Note: the PDK is modified. The flow below ran on ASAP7 with modified .lib files, in which the cells' delays, pin capacitances and power were randomly rescaled. The results are therefore not those of the original ASAP7. The other PDK files (.lef, .gds, wire RC) are unchanged.

[src/rtl/gmii_tx_framer_if.sv]
// Handshake, FIFO and GMII signals of the transmit framer bundled as one port.
// The framer uses the slave side; whoever feeds it uses the master side.
interface gmii_tx_framer_if #(parameter int LEN_W = 11);
  logic [7:0]       fifo_data;
  logic             fifo_empty;
  logic             fifo_rd;
  logic [LEN_W-1:0] frame_len;
  logic             frame_req;
  logic             frame_ack;
  logic [7:0]       gmii_tx_data;
  logic             gmii_tx_en;
  logic             gmii_tx_er;
  logic             busy;
  logic             underrun;

  modport master (
    output fifo_data, fifo_empty, frame_len, frame_req,
    input  fifo_rd, frame_ack, gmii_tx_data, gmii_tx_en, gmii_tx_er, busy, underrun
  );
  modport slave (
    input  fifo_data, fifo_empty, frame_len, frame_req,
    output fifo_rd, frame_ack, gmii_tx_data, gmii_tx_en, gmii_tx_er, busy, underrun
  );
endinterface

[src/rtl/gmii_tx_framer.sv]
// GMII transmit framer: preamble/SFD, payload from a FWFT FIFO, zero pad,
// CRC-32 FCS and inter-frame gap, started by a 4-phase request handshake.
module gmii_tx_framer #(
  parameter int PREAMBLE_LEN = 7,
  parameter int IFG_LEN      = 12,
  parameter int MIN_PAYLOAD  = 60,
  parameter int LEN_W        = 11,
  parameter bit PAD_EN       = 1'b1,
  parameter bit FCS_EN       = 1'b1
) (
  input  logic            clk,
  input  logic            rst,
  gmii_tx_framer_if.slave bus
);
  localparam int CW = (LEN_W > 8) ? LEN_W : 8;

  typedef enum logic [2:0] {
    S_IDLE, S_PREAMBLE, S_SFD, S_PAYLOAD, S_PAD, S_FCS, S_IFG
  } state_t;

  state_t           state_q, state_d, tail_state;
  logic [CW-1:0]    cnt_q, cnt_d, tail_cnt;
  logic [LEN_W-1:0] len_q, len_d;
  logic [31:0]      crc_q, crc_d, fcs;
  logic [2:0]       sync_q, sync_d;
  logic             frame_ack_q, frame_ack_d;
  logic             busy_q, busy_d;
  logic             underrun_q, underrun_d;
  logic             tx_en_q, tx_en_d, tx_er_q, tx_er_d;
  logic [7:0]       tx_data_q, tx_data_d;
  logic             rd_c, req_s;

  function automatic logic [31:0] crc_byte(input logic [31:0] c, input logic [7:0] b);
    logic [31:0] r;
    r = c ^ {24'h0, b};
    for (int i = 0; i < 8; i++) r = r[0] ? ((r >> 1) ^ 32'hEDB8_8320) : (r >> 1);
    return r;
  endfunction

  assign req_s = sync_q[2];
  assign fcs   = ~crc_q;

  // Stage after the payload is exhausted; also the SFD successor for zero-length frames.
  always_comb begin
    tail_state = S_IFG;
    tail_cnt   = CW'(IFG_LEN - 1);
    if (PAD_EN && (int'(len_q) < MIN_PAYLOAD)) begin
      tail_state = S_PAD;
      tail_cnt   = CW'(MIN_PAYLOAD - 1 - int'(len_q));
    end else if (FCS_EN) begin
      tail_state = S_FCS;
      tail_cnt   = '0;
    end
  end

  // state_q names the byte that goes out on the next edge; outputs are registered.
  always_comb begin
    state_d     = state_q;
    cnt_d       = cnt_q;
    len_d       = len_q;
    crc_d       = crc_q;
    sync_d      = {sync_q[1:0], bus.frame_req};
    frame_ack_d = frame_ack_q & req_s;
    tx_data_d   = 8'h00;
    tx_en_d     = 1'b0;
    tx_er_d     = 1'b0;
    underrun_d  = 1'b0;
    rd_c        = 1'b0;
    case (state_q)
      S_IDLE: begin
        crc_d = '1;
        if (req_s && !frame_ack_q) begin
          frame_ack_d = 1'b1;
          len_d       = bus.frame_len;
          state_d     = S_PREAMBLE;
          cnt_d       = CW'(PREAMBLE_LEN - 1);
        end
      end
      S_PREAMBLE: begin
        tx_en_d   = 1'b1;
        tx_data_d = 8'h55;
        if (cnt_q == '0) state_d = S_SFD;
        else             cnt_d   = cnt_q - CW'(1);
      end
      S_SFD: begin
        tx_en_d   = 1'b1;
        tx_data_d = 8'hD5;
        if (len_q != '0) begin
          state_d = S_PAYLOAD;
          cnt_d   = CW'(len_q) - CW'(1);
        end else begin
          state_d = tail_state;
          cnt_d   = tail_cnt;
        end
      end
      S_PAYLOAD: begin
        tx_en_d = 1'b1;
        if (bus.fifo_empty) begin
          // Underrun: poison the frame and skip FCS; unread bytes remain queued.
          tx_er_d    = 1'b1;
          underrun_d = 1'b1;
          state_d    = S_IFG;
          cnt_d      = CW'(IFG_LEN - 1);
        end else begin
          rd_c      = 1'b1;
          tx_data_d = bus.fifo_data;
          crc_d     = crc_byte(crc_q, bus.fifo_data);
          if (cnt_q == '0) begin
            state_d = tail_state;
            cnt_d   = tail_cnt;
          end else begin
            cnt_d = cnt_q - CW'(1);
          end
        end
      end
      S_PAD: begin
        tx_en_d = 1'b1;
        crc_d   = crc_byte(crc_q, 8'h00);
        if (cnt_q != '0) begin
          cnt_d = cnt_q - CW'(1);
        end else if (FCS_EN) begin
          state_d = S_FCS;
          cnt_d   = '0;
        end else begin
          state_d = S_IFG;
          cnt_d   = CW'(IFG_LEN - 1);
        end
      end
      S_FCS: begin
        tx_en_d = 1'b1;
        case (cnt_q[1:0])
          2'd0:    tx_data_d = fcs[7:0];
          2'd1:    tx_data_d = fcs[15:8];
          2'd2:    tx_data_d = fcs[23:16];
          default: tx_data_d = fcs[31:24];
        endcase
        if (cnt_q[1:0] == 2'd3) begin
          state_d = S_IFG;
          cnt_d   = CW'(IFG_LEN - 1);
        end else begin
          cnt_d = cnt_q + CW'(1);
        end
      end
      S_IFG: begin
        if (cnt_q == '0) state_d = S_IDLE;
        else             cnt_d   = cnt_q - CW'(1);
      end
      default: state_d = S_IDLE;
    endcase
    busy_d = (state_d != S_IDLE);
  end

  always_ff @(posedge clk) begin
    if (rst) begin
      state_q     <= S_IDLE;
      cnt_q       <= '0;
      len_q       <= '0;
      crc_q       <= '1;
      sync_q      <= '0;
      frame_ack_q <= 1'b0;
      busy_q      <= 1'b0;
      underrun_q  <= 1'b0;
      tx_en_q     <= 1'b0;
      tx_er_q     <= 1'b0;
      tx_data_q   <= 8'h00;
    end else begin
      state_q     <= state_d;
      cnt_q       <= cnt_d;
      len_q       <= len_d;
      crc_q       <= crc_d;
      sync_q      <= sync_d;
      frame_ack_q <= frame_ack_d;
      busy_q      <= busy_d;
      underrun_q  <= underrun_d;
      tx_en_q     <= tx_en_d;
      tx_er_q     <= tx_er_d;
      tx_data_q   <= tx_data_d;
    end
  end

  // The pop strobe is combinational so the FWFT byte is taken in the same cycle.
  assign bus.fifo_rd      = rd_c & ~rst;
  assign bus.frame_ack    = frame_ack_q;
  assign bus.busy         = busy_q;
  assign bus.underrun     = underrun_q;
  assign bus.gmii_tx_en   = tx_en_q;
  assign bus.gmii_tx_er   = tx_er_q;
  assign bus.gmii_tx_data = tx_data_q;
endmodule

[src/flat_wrapper.sv]
// flat-port wrapper written by rule: the top's interface ports become plain ports
module gmii_tx_framer_flat 
#(
  parameter int PREAMBLE_LEN = 7,
  parameter int IFG_LEN      = 12,
  parameter int MIN_PAYLOAD  = 60,
  parameter int LEN_W        = 11,
  parameter bit PAD_EN       = 1'b1,
  parameter bit FCS_EN       = 1'b1
)
  (clk, rst, bus_fifo_data, bus_fifo_empty, bus_frame_len, bus_frame_req, bus_fifo_rd, bus_frame_ack, bus_gmii_tx_data, bus_gmii_tx_en, bus_gmii_tx_er, bus_busy, bus_underrun);
  gmii_tx_framer_if #(.LEN_W(LEN_W)) bus_i ();
  input  logic clk;
  input  logic rst;
  input wire logic [$bits(bus_i.fifo_data)-1:0] bus_fifo_data;
  input wire logic [$bits(bus_i.fifo_empty)-1:0] bus_fifo_empty;
  input wire logic [$bits(bus_i.frame_len)-1:0] bus_frame_len;
  input wire logic [$bits(bus_i.frame_req)-1:0] bus_frame_req;
  output wire logic [$bits(bus_i.fifo_rd)-1:0] bus_fifo_rd;
  output wire logic [$bits(bus_i.frame_ack)-1:0] bus_frame_ack;
  output wire logic [$bits(bus_i.gmii_tx_data)-1:0] bus_gmii_tx_data;
  output wire logic [$bits(bus_i.gmii_tx_en)-1:0] bus_gmii_tx_en;
  output wire logic [$bits(bus_i.gmii_tx_er)-1:0] bus_gmii_tx_er;
  output wire logic [$bits(bus_i.busy)-1:0] bus_busy;
  output wire logic [$bits(bus_i.underrun)-1:0] bus_underrun;
  assign bus_i.fifo_data = bus_fifo_data;
  assign bus_i.fifo_empty = bus_fifo_empty;
  assign bus_i.frame_len = bus_frame_len;
  assign bus_i.frame_req = bus_frame_req;
  assign bus_fifo_rd = bus_i.fifo_rd;
  assign bus_frame_ack = bus_i.frame_ack;
  assign bus_gmii_tx_data = bus_i.gmii_tx_data;
  assign bus_gmii_tx_en = bus_i.gmii_tx_en;
  assign bus_gmii_tx_er = bus_i.gmii_tx_er;
  assign bus_busy = bus_i.busy;
  assign bus_underrun = bus_i.underrun;
  gmii_tx_framer #(.PREAMBLE_LEN(PREAMBLE_LEN), .IFG_LEN(IFG_LEN), .MIN_PAYLOAD(MIN_PAYLOAD), .LEN_W(LEN_W), .PAD_EN(PAD_EN), .FCS_EN(FCS_EN)) u_core (.clk(clk), .rst(rst), .bus(bus_i));
endmodule
[config.mk]
export PLATFORM = asap7
export DESIGN_NAME = gmii_tx_framer_flat
export DESIGN_NICKNAME = d
export VERILOG_FILES = /design/src/rtl/gmii_tx_framer_if.sv /design/src/rtl/gmii_tx_framer.sv /design/src/flat_wrapper.sv
export SDC_FILE = /design/constraint.sdc
export NUM_CORES = 1
export LEC_CHECK = 0
export BUFFER_PORTS_ARGS = -buffer_cell BUFx2_ASAP7_75t_R
export CAP_MARGIN = 30
export CORE_AREA = 1 1 15.7 15.9
export CORNER = WC
export CTS_CLUSTER_DIAMETER = 40
export DETAILED_ROUTE_END_ITERATION = 8
export DIE_AREA = 0 0 16.7 16.9
export SYNTH_ARGS = -nofsm -noshare
export SYNTH_HDL_FRONTEND = slang
export SYNTH_SLANG_ARGS = --single-unit
export WC_NLDM_LIB_FILES = /design/modified/asap7sc7p5t_AO_RVT_SS_nldm_211120.lib /design/modified/asap7sc7p5t_INVBUF_RVT_SS_nldm_220122.lib /design/modified/asap7sc7p5t_OA_RVT_SS_nldm_211120.lib /design/modified/asap7sc7p5t_SIMPLE_RVT_SS_nldm_211120.lib /design/modified/asap7sc7p5t_SEQ_RVT_SS_nldm_220123.lib
[constraint.sdc]
# times in ps, capacitances in fF
create_clock -name clk -period 625 [get_ports clk]
set_input_delay 93.75 -clock clk [delete_from_list [all_inputs] [get_ports clk]]
set_output_delay 93.75 -clock clk [all_outputs]
set_load 2 [all_outputs]
[asap7_excerpts/config.mk]
# Some lines of asap7/config.mk
# The design's config.mk overrides what is set with ?=.
export DONT_USE_CELLS          = *x1p*_ASAP7* *xp*_ASAP7*
export DONT_USE_CELLS          += SDF* ICG*
export MIN_ROUTING_LAYER       ?= M2
export MIN_CLK_ROUTING_LAYER   ?= M4
export MAX_ROUTING_LAYER       ?= M7
[asap7_excerpts/tech.lef]
# Some lines of asap7/lef/asap7_tech_1x_201209.lef
LAYER M2
  TYPE ROUTING ;
  DIRECTION HORIZONTAL ;
  WIDTH 0.018 ;
  PITCH 0.045 0.036 ;
END M2
LAYER M3
  TYPE ROUTING ;
  DIRECTION VERTICAL ;
  PITCH 0.036 ;
  WIDTH 0.018 ;
END M3
LAYER M4
  TYPE ROUTING ;
  DIRECTION HORIZONTAL ;
  PITCH 0.048 ;
  WIDTH 0.024 ;
END M4
LAYER M5
  TYPE ROUTING ;
  DIRECTION VERTICAL ;
  PITCH 0.048 ;
  WIDTH 0.024 ;
END M5
LAYER M6
  TYPE ROUTING ;
  DIRECTION HORIZONTAL ;
  PITCH 0.064 ;
  WIDTH 0.032 ;
END M6
LAYER M7
  TYPE ROUTING ;
  DIRECTION VERTICAL ;
  PITCH 0.064 ;
  WIDTH 0.032 ;
  TYPE ROUTING ;
  DIRECTION VERTICAL ;
END M7
# Some lines of asap7/lef/asap7sc7p5t_28_R_1x_220121a.lef
SITE asap7sc7p5t
  CLASS CORE ;
  SIZE 0.054 BY 0.270 ;
END asap7sc7p5t
[asap7_excerpts/setRC.tcl]
# Some lines of asap7/setRC.tcl
# kohm/um and fF/um, for estimates until the routed wires are extracted.
set_layer_rc -layer M2 -resistance 4.62311E-02 -capacitance 1.84542E-01
set_layer_rc -layer M3 -resistance 3.63251E-02 -capacitance 1.53955E-01
set_layer_rc -layer M4 -resistance 2.03083E-02 -capacitance 1.89434E-01
set_layer_rc -layer M5 -resistance 1.93005E-02 -capacitance 1.71593E-01
set_layer_rc -layer M6 -resistance 1.18619E-02 -capacitance 1.76146E-01
set_layer_rc -layer M7 -resistance 1.25311E-02 -capacitance 1.47030E-01
set_wire_rc -signal -resistance 3.23151E-02 -capacitance 1.73323E-01
set_wire_rc -clock -resistance 5.13971E-02 -capacitance 1.44549E-01
[asap7_excerpts/modified/cells.lib]
/* Modified .lib (not the original ASAP7 values) */
/* An excerpt, not the whole library; the values are the modified ones that the flow read. Cells:
   for some kinds of gate, the type with the most instances after synthesis of run 1. It also covers
   part of the worst setup path after layout of run 1. Delay tables are given for some arcs of that
   path, cut to the rows and columns near its slews and loads. Where several tables fit an arc's
   edges, the slowest sets its delay; tables that set no delay on this path are left out. The other
   tables are samples, cut to their first index points. Units and nominal conditions, the same in
   each file, are given once. Other cells, attributes and tables are omitted. */
/* /design/modified/asap7sc7p5t_AO_RVT_SS_nldm_211120.lib (modified) */
library (asap7sc7p5t_AO_RVT_SS_nldm_211120) {
  delay_model : table_lookup;
  capacitive_load_unit (1,ff);
  leakage_power_unit : "1pW";
  time_unit : "1ps";
  voltage_unit : "1V";
  input_threshold_pct_fall : 50;
  input_threshold_pct_rise : 50;
  nom_voltage : 0.63;
  output_threshold_pct_fall : 50;
  output_threshold_pct_rise : 50;
  slew_lower_threshold_pct_fall : 10;
  slew_lower_threshold_pct_rise : 10;
  slew_upper_threshold_pct_fall : 90;
  slew_upper_threshold_pct_rise : 90;
  lu_table_template (delay_template_7x7_x1) {
    variable_1 : input_net_transition;
    variable_2 : total_output_net_capacitance;
  }
  cell (AO21x1_ASAP7_75t_R) {
    area : 0.08748;
    leakage_power () {
      value : 3462.39;
    }
    pin (Y) {
      direction : output;
      function : "(A1 * A2) + (B)";
      max_capacitance : 46.08;
    }
    pin (A1) {
      direction : input;
      capacitance : 0.586537;
      rise_capacitance : 0.586537;
      fall_capacitance : 0.578048;
    }
    pin (A2) {
      direction : input;
      capacitance : 0.602207;
      rise_capacitance : 0.601936;
      fall_capacitance : 0.602207;
    }
    pin (B) {
      direction : input;
      capacitance : 0.603221;
      rise_capacitance : 0.598889;
      fall_capacitance : 0.603221;
    }
  }
  cell (AO32x2_ASAP7_75t_R) {
    area : 0.13122;
    pin (Y) {
      direction : output;
      function : "(A1 * A2 * A3) + (B1 * B2)";
      max_capacitance : 92.16;
      timing () {
        related_pin : "B1";
        timing_sense : positive_unate;
        timing_type : combinational;
        when : "(A1 * A2 * !A3 * B2)";
        cell_fall (delay_template_7x7_x1) {
          index_1 ("10, 20");
          index_2 ("1.44, 2.88, 5.76");
          values ( \
            "51.2125, 57.032, 66.1762", \
            "53.7231, 59.5455, 68.7289" \
          );
        }
      }
    }
    pin (A1) {
      direction : input;
      capacitance : 0.539455;
      rise_capacitance : 0.536284;
      fall_capacitance : 0.539455;
    }
    pin (A2) {
      direction : input;
      capacitance : 0.436968;
      rise_capacitance : 0.436968;
      fall_capacitance : 0.433384;
    }
    pin (A3) {
      direction : input;
      capacitance : 0.490821;
      rise_capacitance : 0.490821;
      fall_capacitance : 0.486219;
    }
    pin (B1) {
      direction : input;
      capacitance : 0.475347;
      rise_capacitance : 0.475225;
      fall_capacitance : 0.475347;
    }
    pin (B2) {
      direction : input;
      capacitance : 0.425573;
      rise_capacitance : 0.425573;
      fall_capacitance : 0.421448;
    }
  }
}
/* /design/modified/asap7sc7p5t_INVBUF_RVT_SS_nldm_220122.lib (modified) */
library (asap7sc7p5t_INVBUF_RVT_SS_nldm_211120) {
  lu_table_template (delay_template_7x7_x1) {
    variable_1 : input_net_transition;
    variable_2 : total_output_net_capacitance;
  }
  cell (BUFx2_ASAP7_75t_R) {
    area : 0.0729;
    leakage_power () {
      value : 3545.49;
    }
    pin (Y) {
      direction : output;
      function : "A";
      max_capacitance : 92.16;
      timing () {
        related_pin : "A";
        timing_sense : positive_unate;
        timing_type : combinational;
        cell_rise (delay_template_7x7_x1) {
          index_1 ("10, 20, 40");
          index_2 ("2.88, 5.76, 11.52");
          values ( \
            "34.4719, 44.8936, 65.346", \
            "38.3357, 48.8755, 69.2477", \
            "45.7755, 56.3251, 76.6059" \
          );
        }
      }
    }
    pin (A) {
      direction : input;
      capacitance : 0.7091;
      rise_capacitance : 0.7091;
      fall_capacitance : 0.708925;
    }
  }
  cell (INVx1_ASAP7_75t_R) {
    area : 0.04374;
    leakage_power () {
      value : 1803.25;
    }
    pin (Y) {
      direction : output;
      function : "!A";
      max_capacitance : 46.08;
      timing () {
        related_pin : "A";
        timing_sense : negative_unate;
        timing_type : combinational;
        cell_rise (delay_template_7x7_x1) {
          index_1 ("5, 10");
          index_2 ("0.72, 1.44, 2.88");
          values ( \
            "12.9168, 19.0103, 31.0423", \
            "15.2172, 21.3526, 33.3984" \
          );
        }
      }
    }
    pin (A) {
      direction : input;
      capacitance : 0.700307;
      rise_capacitance : 0.700307;
      fall_capacitance : 0.699516;
    }
  }
}
/* /design/modified/asap7sc7p5t_OA_RVT_SS_nldm_211120.lib (modified) */
library (asap7sc7p5t_OA_RVT_SS_nldm_211120) {
  lu_table_template (delay_template_7x7_x1) {
    variable_1 : input_net_transition;
    variable_2 : total_output_net_capacitance;
  }
  power_lut_template (power_template_7x7_x1) {
    variable_1 : input_transition_time;
    variable_2 : total_output_net_capacitance;
  }
  cell (OA211x2_ASAP7_75t_R) {
    area : 0.11664;
    leakage_power () {
      value : 3793.58;
    }
    pin (Y) {
      direction : output;
      function : "(A1 * B * C) + (A2 * B * C)";
      max_capacitance : 92.16;
      internal_power () {
        related_pin : "C";
        when : "(!A1 * A2 * B)";
        rise_power (power_template_7x7_x1) {
          index_1 ("5, 10");
          index_2 ("1.44, 2.88, 5.76");
          values ( \
            "0.160066, 0.164261, 0.170225", \
            "0.159314, 0.163521, 0.16954" \
          );
        }
      }
    }
    pin (A1) {
      direction : input;
      capacitance : 0.669727;
      rise_capacitance : 0.66608;
      fall_capacitance : 0.669727;
    }
    pin (A2) {
      direction : input;
      capacitance : 0.712476;
      rise_capacitance : 0.712476;
      fall_capacitance : 0.71181;
    }
    pin (B) {
      direction : input;
      capacitance : 0.540114;
      rise_capacitance : 0.540114;
      fall_capacitance : 0.532704;
    }
    pin (C) {
      direction : input;
      capacitance : 0.555231;
      rise_capacitance : 0.555231;
      fall_capacitance : 0.545038;
    }
  }
  cell (OAI21x1_ASAP7_75t_R) {
    area : 0.11664;
    pin (Y) {
      direction : output;
      function : "(!A1 * !A2) + (!B)";
      max_capacitance : 46.08;
      timing () {
        related_pin : "B";
        timing_sense : negative_unate;
        timing_type : combinational;
        when : "(!A1 * A2)";
        cell_fall (delay_template_7x7_x1) {
          index_1 ("40, 80");
          index_2 ("5.76, 11.52");
          values ( \
            "50.7031, 78.4481", \
            "65.8383, 94.1348" \
          );
        }
      }
    }
    pin (A1) {
      direction : input;
      capacitance : 1.5218;
      rise_capacitance : 1.5218;
      fall_capacitance : 1.50735;
    }
    pin (A2) {
      direction : input;
      capacitance : 1.29406;
      rise_capacitance : 1.29406;
      fall_capacitance : 1.2913;
    }
    pin (B) {
      direction : input;
      capacitance : 1.72799;
      rise_capacitance : 1.72663;
      fall_capacitance : 1.72799;
    }
  }
}
/* /design/modified/asap7sc7p5t_SIMPLE_RVT_SS_nldm_211120.lib (modified) */
library (asap7sc7p5t_SIMPLE_RVT_SS_nldm_211120) {
  lu_table_template (delay_template_7x7_x1) {
    variable_1 : input_net_transition;
    variable_2 : total_output_net_capacitance;
  }
  power_lut_template (power_template_7x7_x1) {
    variable_1 : input_transition_time;
    variable_2 : total_output_net_capacitance;
  }
  cell (AND2x2_ASAP7_75t_R) {
    area : 0.08748;
    leakage_power () {
      value : 4020.06;
    }
    pin (Y) {
      direction : output;
      function : "(A * B)";
      max_capacitance : 92.16;
    }
    pin (A) {
      direction : input;
      capacitance : 0.61307;
      rise_capacitance : 0.61307;
      fall_capacitance : 0.598901;
    }
    pin (B) {
      direction : input;
      capacitance : 0.671832;
      rise_capacitance : 0.671147;
      fall_capacitance : 0.671832;
    }
  }
  cell (AND5x2_ASAP7_75t_R) {
    area : 0.2916;
    pin (Y) {
      direction : output;
      function : "(A * B * C * D * E)";
      max_capacitance : 368.64;
      timing () {
        related_pin : "A";
        timing_sense : positive_unate;
        timing_type : combinational;
        cell_rise (delay_template_7x7_x1) {
          index_1 ("80, 160");
          index_2 ("5.76, 11.52, 23.04");
          values ( \
            "78.8803, 99.3544, 137.041", \
            "91.7875, 112.588, 150.96" \
          );
        }
      }
    }
    pin (A) {
      direction : input;
      capacitance : 1.27522;
      rise_capacitance : 1.27168;
      fall_capacitance : 1.27522;
    }
    pin (B) {
      direction : input;
      capacitance : 1.21259;
      rise_capacitance : 1.21259;
      fall_capacitance : 1.17029;
    }
    pin (C) {
      direction : input;
      capacitance : 1.24987;
      rise_capacitance : 1.24987;
      fall_capacitance : 1.2067;
    }
    pin (D) {
      direction : input;
      capacitance : 1.20832;
      rise_capacitance : 1.20832;
      fall_capacitance : 1.15513;
    }
    pin (E) {
      direction : input;
      capacitance : 1.18926;
      rise_capacitance : 1.18926;
      fall_capacitance : 1.13737;
    }
  }
  cell (NAND2x1_ASAP7_75t_R) {
    area : 0.08748;
    leakage_power () {
      value : 1529.85;
    }
    pin (Y) {
      direction : output;
      function : "(!A) + (!B)";
      max_capacitance : 46.08;
      timing () {
        related_pin : "A";
        timing_sense : negative_unate;
        timing_type : combinational;
        cell_rise (delay_template_7x7_x1) {
          index_1 ("5, 10");
          index_2 ("0.72, 1.44");
          values ( \
            "15.3981, 20.2807", \
            "17.0895, 22.0139" \
          );
        }
      }
    }
    pin (A) {
      direction : input;
      capacitance : 1.06363;
      rise_capacitance : 1.06363;
      fall_capacitance : 1.02628;
    }
    pin (B) {
      direction : input;
      capacitance : 1.06311;
      rise_capacitance : 1.063;
      fall_capacitance : 1.06311;
    }
  }
  cell (NOR2x1_ASAP7_75t_R) {
    area : 0.08748;
    leakage_power () {
      value : 3516.58;
    }
    pin (Y) {
      direction : output;
      function : "(!A * !B)";
      max_capacitance : 46.08;
      timing () {
        related_pin : "A";
        timing_sense : negative_unate;
        timing_type : combinational;
        cell_rise (delay_template_7x7_x1) {
          index_1 ("5, 10");
          index_2 ("0.72, 1.44, 2.88");
          values ( \
            "16.4547, 21.9419, 32.7963", \
            "18.3806, 23.9085, 34.8075" \
          );
        }
      }
    }
    pin (A) {
      direction : input;
      capacitance : 1.19406;
      rise_capacitance : 1.15963;
      fall_capacitance : 1.19406;
    }
    pin (B) {
      direction : input;
      capacitance : 1.21368;
      rise_capacitance : 1.21368;
      fall_capacitance : 1.21149;
    }
  }
  cell (OR3x1_ASAP7_75t_R) {
    area : 0.08748;
    leakage_power () {
      value : 1886.73;
    }
    pin (Y) {
      direction : output;
      function : "(A) + (B) + (C)";
      max_capacitance : 46.08;
      timing () {
        related_pin : "B";
        timing_sense : positive_unate;
        timing_type : combinational;
        cell_fall (delay_template_7x7_x1) {
          index_1 ("10, 20");
          index_2 ("0.72, 1.44");
          values ( \
            "43.0824, 48.5417", \
            "45.1632, 50.628" \
          );
        }
      }
    }
    pin (A) {
      direction : input;
      capacitance : 0.598605;
      rise_capacitance : 0.598605;
      fall_capacitance : 0.597799;
    }
    pin (B) {
      direction : input;
      capacitance : 0.556884;
      rise_capacitance : 0.549697;
      fall_capacitance : 0.556884;
    }
    pin (C) {
      direction : input;
      capacitance : 0.557452;
      rise_capacitance : 0.547714;
      fall_capacitance : 0.557452;
    }
  }
  cell (XNOR2x2_ASAP7_75t_R) {
    area : 0.16038;
    leakage_power () {
      value : 4165.55;
    }
    pin (Y) {
      direction : output;
      function : "(A * B) + (!A * !B)";
      max_capacitance : 92.16;
      timing () {
        related_pin : "A";
        timing_sense : positive_unate;
        timing_type : combinational;
        when : "B";
        cell_rise (delay_template_7x7_x1) {
          index_1 ("5, 10");
          index_2 ("1.44, 2.88");
          values ( \
            "31.5814, 37.4097", \
            "32.892, 38.7224" \
          );
        }
      }
      internal_power () {
        related_pin : "B";
        when : "!A";
        rise_power (power_template_7x7_x1) {
          index_1 ("5, 10, 20");
          index_2 ("1.44, 2.88, 5.76");
          values ( \
            "0.436473, 0.442701, 0.448729", \
            "0.432479, 0.438575, 0.444627", \
            "0.428539, 0.434671, 0.440752" \
          );
        }
      }
    }
    pin (A) {
      direction : input;
      capacitance : 1.21796;
      rise_capacitance : 1.21686;
      fall_capacitance : 1.21796;
    }
    pin (B) {
      direction : input;
      capacitance : 1.15937;
      rise_capacitance : 1.15937;
      fall_capacitance : 1.04442;
    }
  }
}
/* /design/modified/asap7sc7p5t_SEQ_RVT_SS_nldm_220123.lib (modified) */
library (asap7sc7p5t_SEQ_RVT_SS_nldm_220123) {
  lu_table_template (delay_template_7x7) {
    variable_1 : input_net_transition;
    variable_2 : total_output_net_capacitance;
  }
  power_lut_template (passive_power_template_7x1) {
    variable_1 : input_transition_time;
  }
  cell (DFFHQNx1_ASAP7_75t_R) {
    area : 0.2916;
    leakage_power () {
      value : 4785.32;
    }
    pin (QN) {
      direction : output;
      function : "IQN";
      max_capacitance : 46.08;
      timing () {
        related_pin : "CLK";
        timing_sense : non_unate;
        timing_type : rising_edge;
        cell_rise (delay_template_7x7) {
          index_1 ("40, 80, 160");
          index_2 ("2.88, 5.76, 11.52");
          values ( \
            "127.667, 154.268, 202.147", \
            "140.724, 167.328, 215.195", \
            "159.25, 185.863, 233.746" \
          );
        }
      }
    }
    pin (CLK) {
      direction : input;
      capacitance : 0.580629;
      rise_capacitance : 0.580537;
      fall_capacitance : 0.580629;
      internal_power () {
        when : "(!D * !QN)";
        fall_power (passive_power_template_7x1) {
          index_1 ("5, 10");
          values ( \
            "0.464841, 0.462675" \
          );
        }
      }
    }
    pin (D) {
      direction : input;
      capacitance : 0.682144;
      rise_capacitance : 0.682144;
      fall_capacitance : 0.674254;
    }
    ff (IQN,IQNN) {
      clocked_on : "CLK";
      next_state : "!D";
    }
  }
}
The following results are with the modified .lib, not the original.
# Yosys cells after proc, flatten, opt, wreduce, memory -nomap -nowiden
# Index checks and enable logic that the tools add are counted.
# W data, S select, Z words.
dict set report word_totals {
  regBits 72
  latch_bits 0
  ramBits 0
  romBits 0
  inputBits 23
  output_inout_bits 14
  word_cells 111
  mem_count 0
}
dict set report op_classes {
  n_addsub 4
  mul 0
  n_div 0
  n_lt_le_gt_ge 1
  eq_ne 12
  shift 0
  n_mux 46
  bitwise_logic 22
  reduce_logical 16
}
# op n
set ops {}
lappend ops {{$mux W32} 17}
lappend ops {{$not A13 Y14} 16}
lappend ops {{$pmux W32 S3} 1}
lappend ops {{$mux W11} 8}
lappend ops {{$pmux W11 S6} 1}
lappend ops {{$not A32 Y32} 1}
lappend ops {{$pmux W8 S4} 1}
lappend ops {{$xor A32 B8 Y32} 1}
lappend ops {{$mux W3} 8}
lappend ops {{$pmux W8 S3} 1}
lappend ops {{$reduce_bool A11 Y1} 2}
lappend ops {{$sub A11 B1 Y11 const B} 2}
lappend ops {{$pmux W3 S7} 1}
lappend ops {{$add A11 B1 Y11 const B} 1}
lappend ops {{$logic_not A11 Y1} 1}
lappend ops {{$lt A11 B6 Y1 const B} 1}
lappend ops {{$sub A6 B11 Y11 const A} 1}
lappend ops {{$eq A3 B3 Y1 const B} 3}
lappend ops {{$mux W8} 1}
lappend ops {{$mux W1} 7}
lappend ops {{$eq A3 B2 Y1 const B} 2}
lappend ops {{$reduce_bool A3 Y1} 2}
lappend ops {{$reduce_bool A6 Y1} 1}
lappend ops {{$reduce_or A5 Y1} 1}
lappend ops {{other kinds (14)} 20}

# Longest topological paths before layout
# Gate-level depths: netlist of run 1.
dict set report depth {
  depth_word 19
  ltp_mapped 10
}

# Worst setup path after synthesis of run 1
# No wires, ideal clock.
dict set report synth_path {
  path_type {register to register}
  from {reg u_core.state_q[1]}
  to {reg u_core.cnt_q[8]}
  arrival_time_ps 576.4
  slack_ps 11.5
  stages_incl_launch_ff 9
  path_buffers 1
  synth_period_minus_slack_ps 613.5
  cell_sequence {DFFHQNx1 INVx2 OR4x1 OA211x2 OA31x2 NAND2x1 BUFx6f AND2x4 AO32x2}
}
dict set report synth_between {
  elab_chain_len 4
  elab_cells_between_ends 13
  classes_between {eq/ne (8); mux (1); reduce/logical (4)}
}
# element line
set synth_lines {}
lappend synth_lines {{start, declared} gmii_tx_framer.sv:21} ;# state_t state_q, state_d, tail_state;
lappend synth_lines {{start signal, assigned} gmii_tx_framer.sv:167} ;# state_q <= state_d;
lappend synth_lines {{$eq A3 B1 Y1 or $eq A3 B3 Y1 (tied branches)} gmii_tx_framer.sv:69} ;# case (state_q)
lappend synth_lines {{$reduce_or A2 Y1 (no line)} --}
lappend synth_lines {{$reduce_bool A6 Y1 (no line) or $ne A2 B2 Y1 (tied branches)} --}
lappend synth_lines {{$reduce_and A3 Y1 (no line)} --}
lappend synth_lines {{end signal, assigned} gmii_tx_framer.sv:168} ;# cnt_q <= cnt_d;
lappend synth_lines {{end, declared} gmii_tx_framer.sv:22} ;# logic [CW-1:0] cnt_q, cnt_d, tail_cnt;
# Several ways; a longest one is shown, not always the timed one.
# A chain may end at the register's enable or synchronous reset.

# Final worst setup path of run 1
dict set report layout_path {
  from {reg u_core.cnt_q[0]}
  to {reg u_core.cnt_q[4]}
}
dict set report layout_between {
  elab_chain_len 4
  elab_cells_between_ends 13
  classes_between {add/sub (2); eq/ne (2); mux (6); reduce/logical (3)}
}
# element line
set layout_lines {}
lappend layout_lines {{$sub A11 B1 Y11 or $logic_not A11 Y1 (tied branches)} --}
lappend layout_lines {{$mux W11} gmii_tx_framer.sv:108} ;# if (cnt_q == '0) begin
lappend layout_lines {{$mux W11} gmii_tx_framer.sv:98} ;# if (bus.fifo_empty) begin
lappend layout_lines {{$pmux W11 S6} gmii_tx_framer.sv:69}
# Several ways; a longest one is shown, not always the timed one. The select of a mux whose other input is x is not followed.

# Use of the excerpt's cells after synthesis of run 1
# cell n area_um2
set synth_cell_usage {}
lappend synth_cell_usage {XNOR2x2 104 16.680}
lappend synth_cell_usage {DFFHQNx1 72 20.995}
lappend synth_cell_usage {OA211x2 53 6.182}
lappend synth_cell_usage {INVx1 53 2.318}
lappend synth_cell_usage {AO21x1 43 3.762}
lappend synth_cell_usage {NAND2x1 42 3.674}
lappend synth_cell_usage {AND2x2 32 2.799}
lappend synth_cell_usage {BUFx2 29 2.114}
lappend synth_cell_usage {NOR2x1 15 1.312}
lappend synth_cell_usage {OR3x1 13 1.137}
lappend synth_cell_usage {OAI21x1 11 1.283}
lappend synth_cell_usage {AND5x2 2 0.583}
lappend synth_cell_usage {AO32x2 2 0.262}
lappend synth_cell_usage {{types not in the excerpt (29)} 169 21.418}
lappend synth_cell_usage {{all cells} 640 84.520}

# Cell delays on the worst setup path of the routed design of run 1
# Extracted parasitics: loads include the wires, and delays are computed at the effective capacitance, not at the whole load.
dict set report layout_path_start {
  path_type {register to register}
  launch_clock_arrival_ps 112.0
}
# cell pins edge_in_out input_wire_delay_ps input_slew_ps fanout load_cap_fF cell_delay_ps
set layout_arcs {}
lappend layout_arcs {DFFHQNx1 {CLK to QN} {rise to rise} 0.0 45.0 6 5.54 153.7}
lappend layout_arcs {AND5x2 {A to Y} {rise to rise} 0.4 121.7 2 2.11 72.5}
lappend layout_arcs {BUFx2 {A to Y} {rise to rise} 0.1 31.4 6 6.13 54.1}
lappend layout_arcs {AO31x2 {A2 to Y} {rise to rise} 0.4 55.3 4 2.88 44.3}
lappend layout_arcs {AO21x1 {A2 to Y} {rise to rise} 0.1 28.0 2 3.77 48.2}
lappend layout_arcs {OAI21x1 {B to Y} {rise to fall} 0.3 57.2 12 10.00 76.7}
lappend layout_arcs {AND2x2 {B to Y} {fall to fall} 1.4 120.4 1 0.98 57.5}
lappend layout_arcs {OR3x1 {B to Y} {fall to fall} 0.1 17.3 1 0.81 45.2}
lappend layout_arcs {AO32x2 {B1 to Y} {fall to fall} 0.1 19.2 1 0.77 50.8}
dict set report layout_path_end {
  arrival_time_ps 717.9
  t_required_ps 734.4
  slack_ps 16.5
}

The following results are with the modified .lib, not the original.
==> results of run 1 <==
-- critical path: stages (launching register included) --
cell and delay [ps]:
DFFHQNx1 154, AND5x2 73, BUFx2 54, AO31x2 44, AO21x1 48, OAI21x1 77, AND2x2 58, OR3x1 45
AO32x2 51
-- state kept, by name, summed over array words and instances, names as in the netlist --
signal and count:
u_core.bus.busy 1, u_core.sync_q 3, u_core.len_q 11, u_core.bus.underrun 1
u_core.bus.frame_ack 1, u_core.cnt_q 11, u_core.bus.gmii_tx_en 1, u_core.state_q 3
u_core.crc_q 32, u_core.bus.gmii_tx_data 8
-- through the flow --
stage / cell area (um^2) / util / power, mW / TNS, ps
6_report: 92.1 / 0.431 / 0.904 / 0
5_1_grt: 92.1 / 0.431 / 0.931 / 0
4_1_cts: 91.8 / 0.430 / 0.901 / 0
3_5_place_dp: 90.2 / 0.423 / 0.819 / -18.2
3_3_place_gp: 90.2 / 0.423 / 0.815 / -11.4
2_1_floorplan: 84.5 / - / 0.780 / 0
-- cell usage after synthesis (4+ instances only) --
master    number
XNOR2x2      104
AND2x2        32
AO32x1         9
DFFHQNx1      72
AO21x1        43
NAND2x1       42
OAI22x1        4
OA211x2       53
BUFx2         29
BUFx3          7
XNOR2x1        7
INVx2          8
AOI21x1        8
OA21x2        12
AND4x1         7
AND3x1        16
NOR2x1        15
AO221x1       33
OAI21x1       11
OR3x1         13
OR2x2          9
XOR2x2        15
BUFx6f         7
INVx1         53
-- final cells by class --
cell class / instances / area (um^2)
clock buffer: 10 / 1.09
fill: 1034 / 121
clock inverter: 6 / 0.306
tap: 108 / 3.15
timing repair buffer: 96 / 7.33
sequential: 72 / 21.0
inverter: 61 / 2.83
multi-input combinational: 459 / 56.3
-- logic make-up (layout without fill, tap and decap cells) --
| family | after synthesis | count (layout) |
|---|---|---|
| xor gates and xnor gates | 126 | 126 |
| buffers and inverters | 109 | 173 |
| AOI/OAI and AO/OA | 187 | 187 |
| and+or+nand+nor | 146 | 146 |
| DFF | 72 | 72 |
-- layer usage --
| layer | wire [um] | track usage | part of all wire | up-vias |
|---|---|---|---|---|
| M7 | 0 | 0 | 0 | - |
| M6 | 0 | 0 | 0 | 0 |
| M5 | 59 | 0.0247 | 0.030 | 0 |
| M4 | 182 | 0.0172 | 0.094 | 53 |
| M3 | 887 | 0.159 | 0.46 | 397 |
| M2 | 805 | 0.206 | 0.42 | 3334 |
| M1 | - | - | - | 2327 |
-- final timing paths --
kind | startpoint | to | cells after the start
max | u_core.cnt_q[0] | u_core.cnt_q[4] | 8
min | bus_fifo_empty | u_core.bus.underrun | 2
max reg2reg | u_core.cnt_q[0] | u_core.cnt_q[4] | 8
min reg2reg | u_core.sync_q[0] | u_core.sync_q[1] | 1
-- report_power, final --
| group | total, mW | internal, mW | leakage (nW) | switching, mW |
|---|---|---|---|---|
| Sequential | 0.170 | 0.146 | 321 | 0.0239 |
| Clock | 0.0830 | 0.0371 | 42.2 | 0.0459 |
| Combinational | 0.652 | 0.371 | 1670 | 0.279 |
-- what timing repair did --
action / in CTS / in global routing
endpoints found under the setup margin: 5 / 1
hold endpoints to repair: 1 / 0
resized for setup: 3 / 0
setup buffers: 0 / 3
hold buffers: 1 / 0
cloned: 0 / 0
==> flow_summary_export.csv, run 1 <==
group,metric,value,unit
critical_path,worstSetupPathType,"flop to flop",
routing,via_per_inst,7.53,
clocking,clock_latency,113,ps
sta,period_share,0.974,
synth,synth_comb_area_leader,"compound AO/OA/AOI/OAI gates",
synth,synthXorXnorAreaFrac,0.240,
sta,setup_slack,16.5,ps
placement,dp_hpwl,1.44,mm
clocking,cts-root-buf,"BUFx4",
grt,grt_first_pass_wirelength,2.98,mm
placement,numPlacedInstances,792,
critical_path,cp.arrival,718,ps
floorplan,coreArea,213,um^2
routing,vias,6111,
synth,ys_types,42,
final_layout,drive_gt1_frac,0.507,
synth,synth_fp_nets,663,
critical_path,start_kind,"flop",
synth,ys.flop_type,"DFFHQNx1",
sta,setup_viol,0,
floorplan,dieArea,282,um^2
sta,max_freq,1.64,GHz
floorplan,row_count,54,
sta,slew_violations,0,
placement,portBuffers,36,
worst_hold_path,hold_class,"input pin to flop",
status,status,"completed",
synth,synthCells,640,
synth,synth_adder_area_share,0,
routing,drtIter0Drc,250,
routing,drt_pass1_iterations,4,
grt,grt.total_usage,0.0835,
clocking,cts.clk_slew.worst_paths,45,ps
sta,hold_violations,0,
power_and_ir_drop,irDropWorstVdd,2.98,mV
routing,drc,0,
routing,wirelength,1.94,mm
synth,netlist.area_leader.share,0.248,
placement,finalWeightedCongestion,0.587,
clocking,ctsHtreeMaxLevel,3,
sta,relSlewSlack,0.339,
placement,place_ws,-11.3,ps
grt,grt.overflow.total,0,
clocking,cts_tree,"done",
floorplan,die_h,16.9,um
floorplan,start_util,0.396,
floorplan,boundaryPins,37,
sta,fin_crit,609,ps
final_layout,final_cell_mix,"XNOR2x2, BUFx2, DFFHQNx1",
final_layout,final_common_cell,"XNOR2x2",
critical_path,ff2ff_setup_slack,16,ps
synth,synth_area,84.5,um^2
grt,grt_max_degree,32,
synth,synth-seq-cells,72,
synth,yosys.area.top_type,"DFFHQNx1",
critical_path,path_max_fanout,12,
synth,synth-compound-area-share,0.261,
power_and_ir_drop,p_per_area,9830,mW/mm^2
grt,first_global_vias,5539,
final_layout,stdcell_count,812,
routing,wl_per_cell,2.38,um
power_and_ir_drop,leakage,2040,nW
critical_path,critPathRequiredTime,734,ps
final_layout,diodes,0,
final_layout,syn2layout_area_growth,8.92,%
sta,worstMarginPinSlew,212,ps
clocking,cts_max_path_buffers,2,
clocking,cts_sinks,72,
synth,ys_seq_area_frac,0.248,
sta,rsz0062_at_grt,"no",
run,maxCapViolCount,0,
critical_path,endpoint_kind,"flop",
clocking,numCtsBuffers,9,
final_layout,layout.nets,722,
synth,yosysWarnings,1,
synth,avgSynthCellArea,0.132,um^2
synth,yosys-top-cells-area,"DFFHQNx1, XNOR2x2, OA211x2",
sta,clock_skew,9.42,ps
floorplan,die_x,16.7,um
routing,detail-route-antenna-nets,0,
sta,hold-worst-slack,24.5,ps
synth,postSynth.asyncResetShare,0,
synth,synth-simple-area-share,0.165,
No activity file was read; power rests on OpenSTA's default activity.
==> run 2, diff against run 1 <==
Settings changed: CTS_BUF_LIST set to BUFx8_ASAP7_75t_R, TNS_END_PERCENT set to 100.
Clock period 625 ps to 610 ps, I/O delays scaled along.
The following results are with the modified .lib, not the original.
==> run 2 against run 1 <==
Net effect: clock power increased by 41%; non-clock buffer count did not move; clock skew down 3.3 ps; clock-buffer cell count fell by 1; power rose by 7.0%; highest routed layer unchanged.
==> flow_summary_export.csv, run 2 (synthesized netlist as in run 1, its figures left out) <==
group,metric,value,unit
status,status,"completed",
routing,detail-route-antenna-nets,0,
final_layout,largest_reg_flops,32,
power_and_ir_drop,p_per_area,10400,mW/mm^2
routing,vias,6149,
floorplan,start_util,0.396,
critical_path,crit_slowest_cell,"DFFHQNx2",
sta,hold-worst-slack,23.3,ps
clocking,numCtsBuffers,9,
routing,wl_per_cell,2.41,um
sta,clock_skew,6.10,ps
sta,setup_viol,0,
routing,drt_pass1_iterations,4,
routing,m2_length,757,um
sta,hold_violations,0,
routing,routed-wl-m4,212,um
final_layout,reg.largest.list,"u_core.crc_q (32), u_core.cnt_q (11), u_core.len_q (11)",
final_layout,top_register,"u_core.crc_q",
critical_path,critPathBufInv,2,
floorplan,die_x,16.7,um
sta,worstMarginPinSlew,198,ps
sta,setup-tns-final,0,ps
clocking,cts.clk_slew.worst_paths,30,ps
clocking,clock_latency,94,ps
sta,fin_crit,592,ps
sta,setup_slack,18.2,ps
critical_path,start_kind,"flop",
clocking,cts_max_path_buffers,2,
final_layout,final_cell_mix,"XNOR2x2, BUFx2, DFFHQNx1",
grt,grt.total_usage,0.0853,
critical_path,ff2ff_setup_slack,18,ps
floorplan,boundaryPins,37,
critical_path,crit_family,"compound AO/OA/AOI/OAI gates",
floorplan,row_count,54,
floorplan,coreArea,213,um^2
power_and_ir_drop,leakage,2080,nW
grt,grt_max_degree,39,
floorplan,die_h,16.9,um
final_layout,fillCellCount,1064,
routing,wirelength,1.96,mm
clocking,cts-root-buf,"BUFx8",
final_layout,layout.nets,722,
placement,portBuffers,36,
routing,via_per_inst,7.57,
sta,rsz0062_at_grt,"no",
critical_path,path_cells,"BUFx2, NAND2x1, OR2x2, OA211x2, OA31x2, NAND2x1, BUFx6f, AO32x1, OA21x2",
power_and_ir_drop,irDropWorstVdd,3.02,mV
critical_path,endpoint_kind,"flop",
routing,dr_wl_m3,930,um
final_layout,diodes,0,
final_layout,drive_gt1_frac,0.513,
critical_path,slowest_delay,136,ps
critical_path,crit_top_cell,"NAND2x1",
critical_path,worstSetupPathType,"flop to flop",
run,maxCapViolCount,0,
clocking,cts_sinks,72,
sta,max_freq,1.69,GHz
placement,finalWeightedCongestion,0.590,
final_layout,syn2layout_area_growth,9.88,%
routing,top_layer_used,"M5",
critical_path,critPathRequiredTime,679,ps
sta,period_share,0.970,
placement,place_ws,28.9,ps
routing,drtIter0Drc,204,
placement,dp_hpwl,1.45,mm
routing,drc,0,
clocking,hold_buffers,0,
clocking,cts_tree,"done",
critical_path,path_max_fanout,11,
grt,grt_first_pass_wirelength,3.04,mm
worst_hold_path,hold_class,"input pin to flop",
final_layout,final_common_cell,"XNOR2x2",
clocking,ctsHtreeMaxLevel,3,
sta,relSlewSlack,0.383,
critical_path,cp.arrival,660,ps
floorplan,dieArea,282,um^2
grt,grt.overflow.total,0,
grt,first_global_vias,5571,
sta,slew_violations,0,
-- run 2: cell count changes in the layout (fill, tap and decap cells not counted), moves of 4 or more --
cell	before	now
BUFx4	9	0
BUFx8	1	9
INVx4	1	6
INVx1	56	52
-- run 2: what timing repair did --
item | 4_1_cts | 5_1_grt
endpoints found under the setup margin | 1 | 1
resized for setup | 2 | 2
setup buffers | 2 | 2
-- run 2: final timing paths --
kind,from,end,depth (start not counted)
setup / recovery,u_core.state_q[1],u_core.cnt_q[3],9
hold reg to reg,u_core.sync_q[0],u_core.sync_q[1],1
hold / removal,bus_frame_req,u_core.sync_q[0],2
setup reg to reg,u_core.state_q[1],u_core.cnt_q[3],9
-- run 2: metrics by stage --
| step | instances | instance area, um^2 | total power [mW] | util |
|---|---|---|---|---|
| after floorplan | 640 | 84.5 | 0.799 | - |
| after global placement | 792 | 90.4 | 0.847 | 0.424 |
| after detailed placement | 792 | 90.4 | 0.848 | 0.424 |
| after CTS | 810 | 92.7 | 0.964 | 0.434 |
| after global routing | 812 | 92.9 | 0.994 | 0.435 |
| final | 812 | 92.9 | 0.968 | 0.435 |
-- run 2: metal layers --
metal  vias up  global-route usage
M7           -                   0
M3         429               0.167
M5           0              0.0227
M4          60              0.0174
M2        3331               0.207
M6           0                   0
M1        2329                   -
-- run 2: layout make-up --
class | count | area (um^2) | area share
sequential | 72 | 21.0 | 0.226
clock inverter | 7 | 0.569 | 0.00612
multi-input combinational | 459 | 56.3 | 0.606
inverter | 61 | 2.84 | 0.0306
timing repair buffer | 96 | 7.44 | 0.0801
tap | 108 | 3.15 | 0.0339
clock buffer | 9 | 1.57 | 0.0170
-- run 2: power breakdown --
group / total, mW / internal [mW] / switching, mW
Clock: 0.117 / 0.0614 / 0.0552
Sequential: 0.174 / 0.150 / 0.0235
Combinational: 0.677 / 0.386 / 0.290
-- run 2: worst register-to-register path, stage delays in order (launching register included) --
cell and delay [ps]:
DFFHQNx2 136, BUFx2 69, NAND2x1 36, OR2x2 51, OA211x2 65, OA31x2 55
NAND2x1 32, BUFx6f 46, AO32x1 43, OA21x2 36
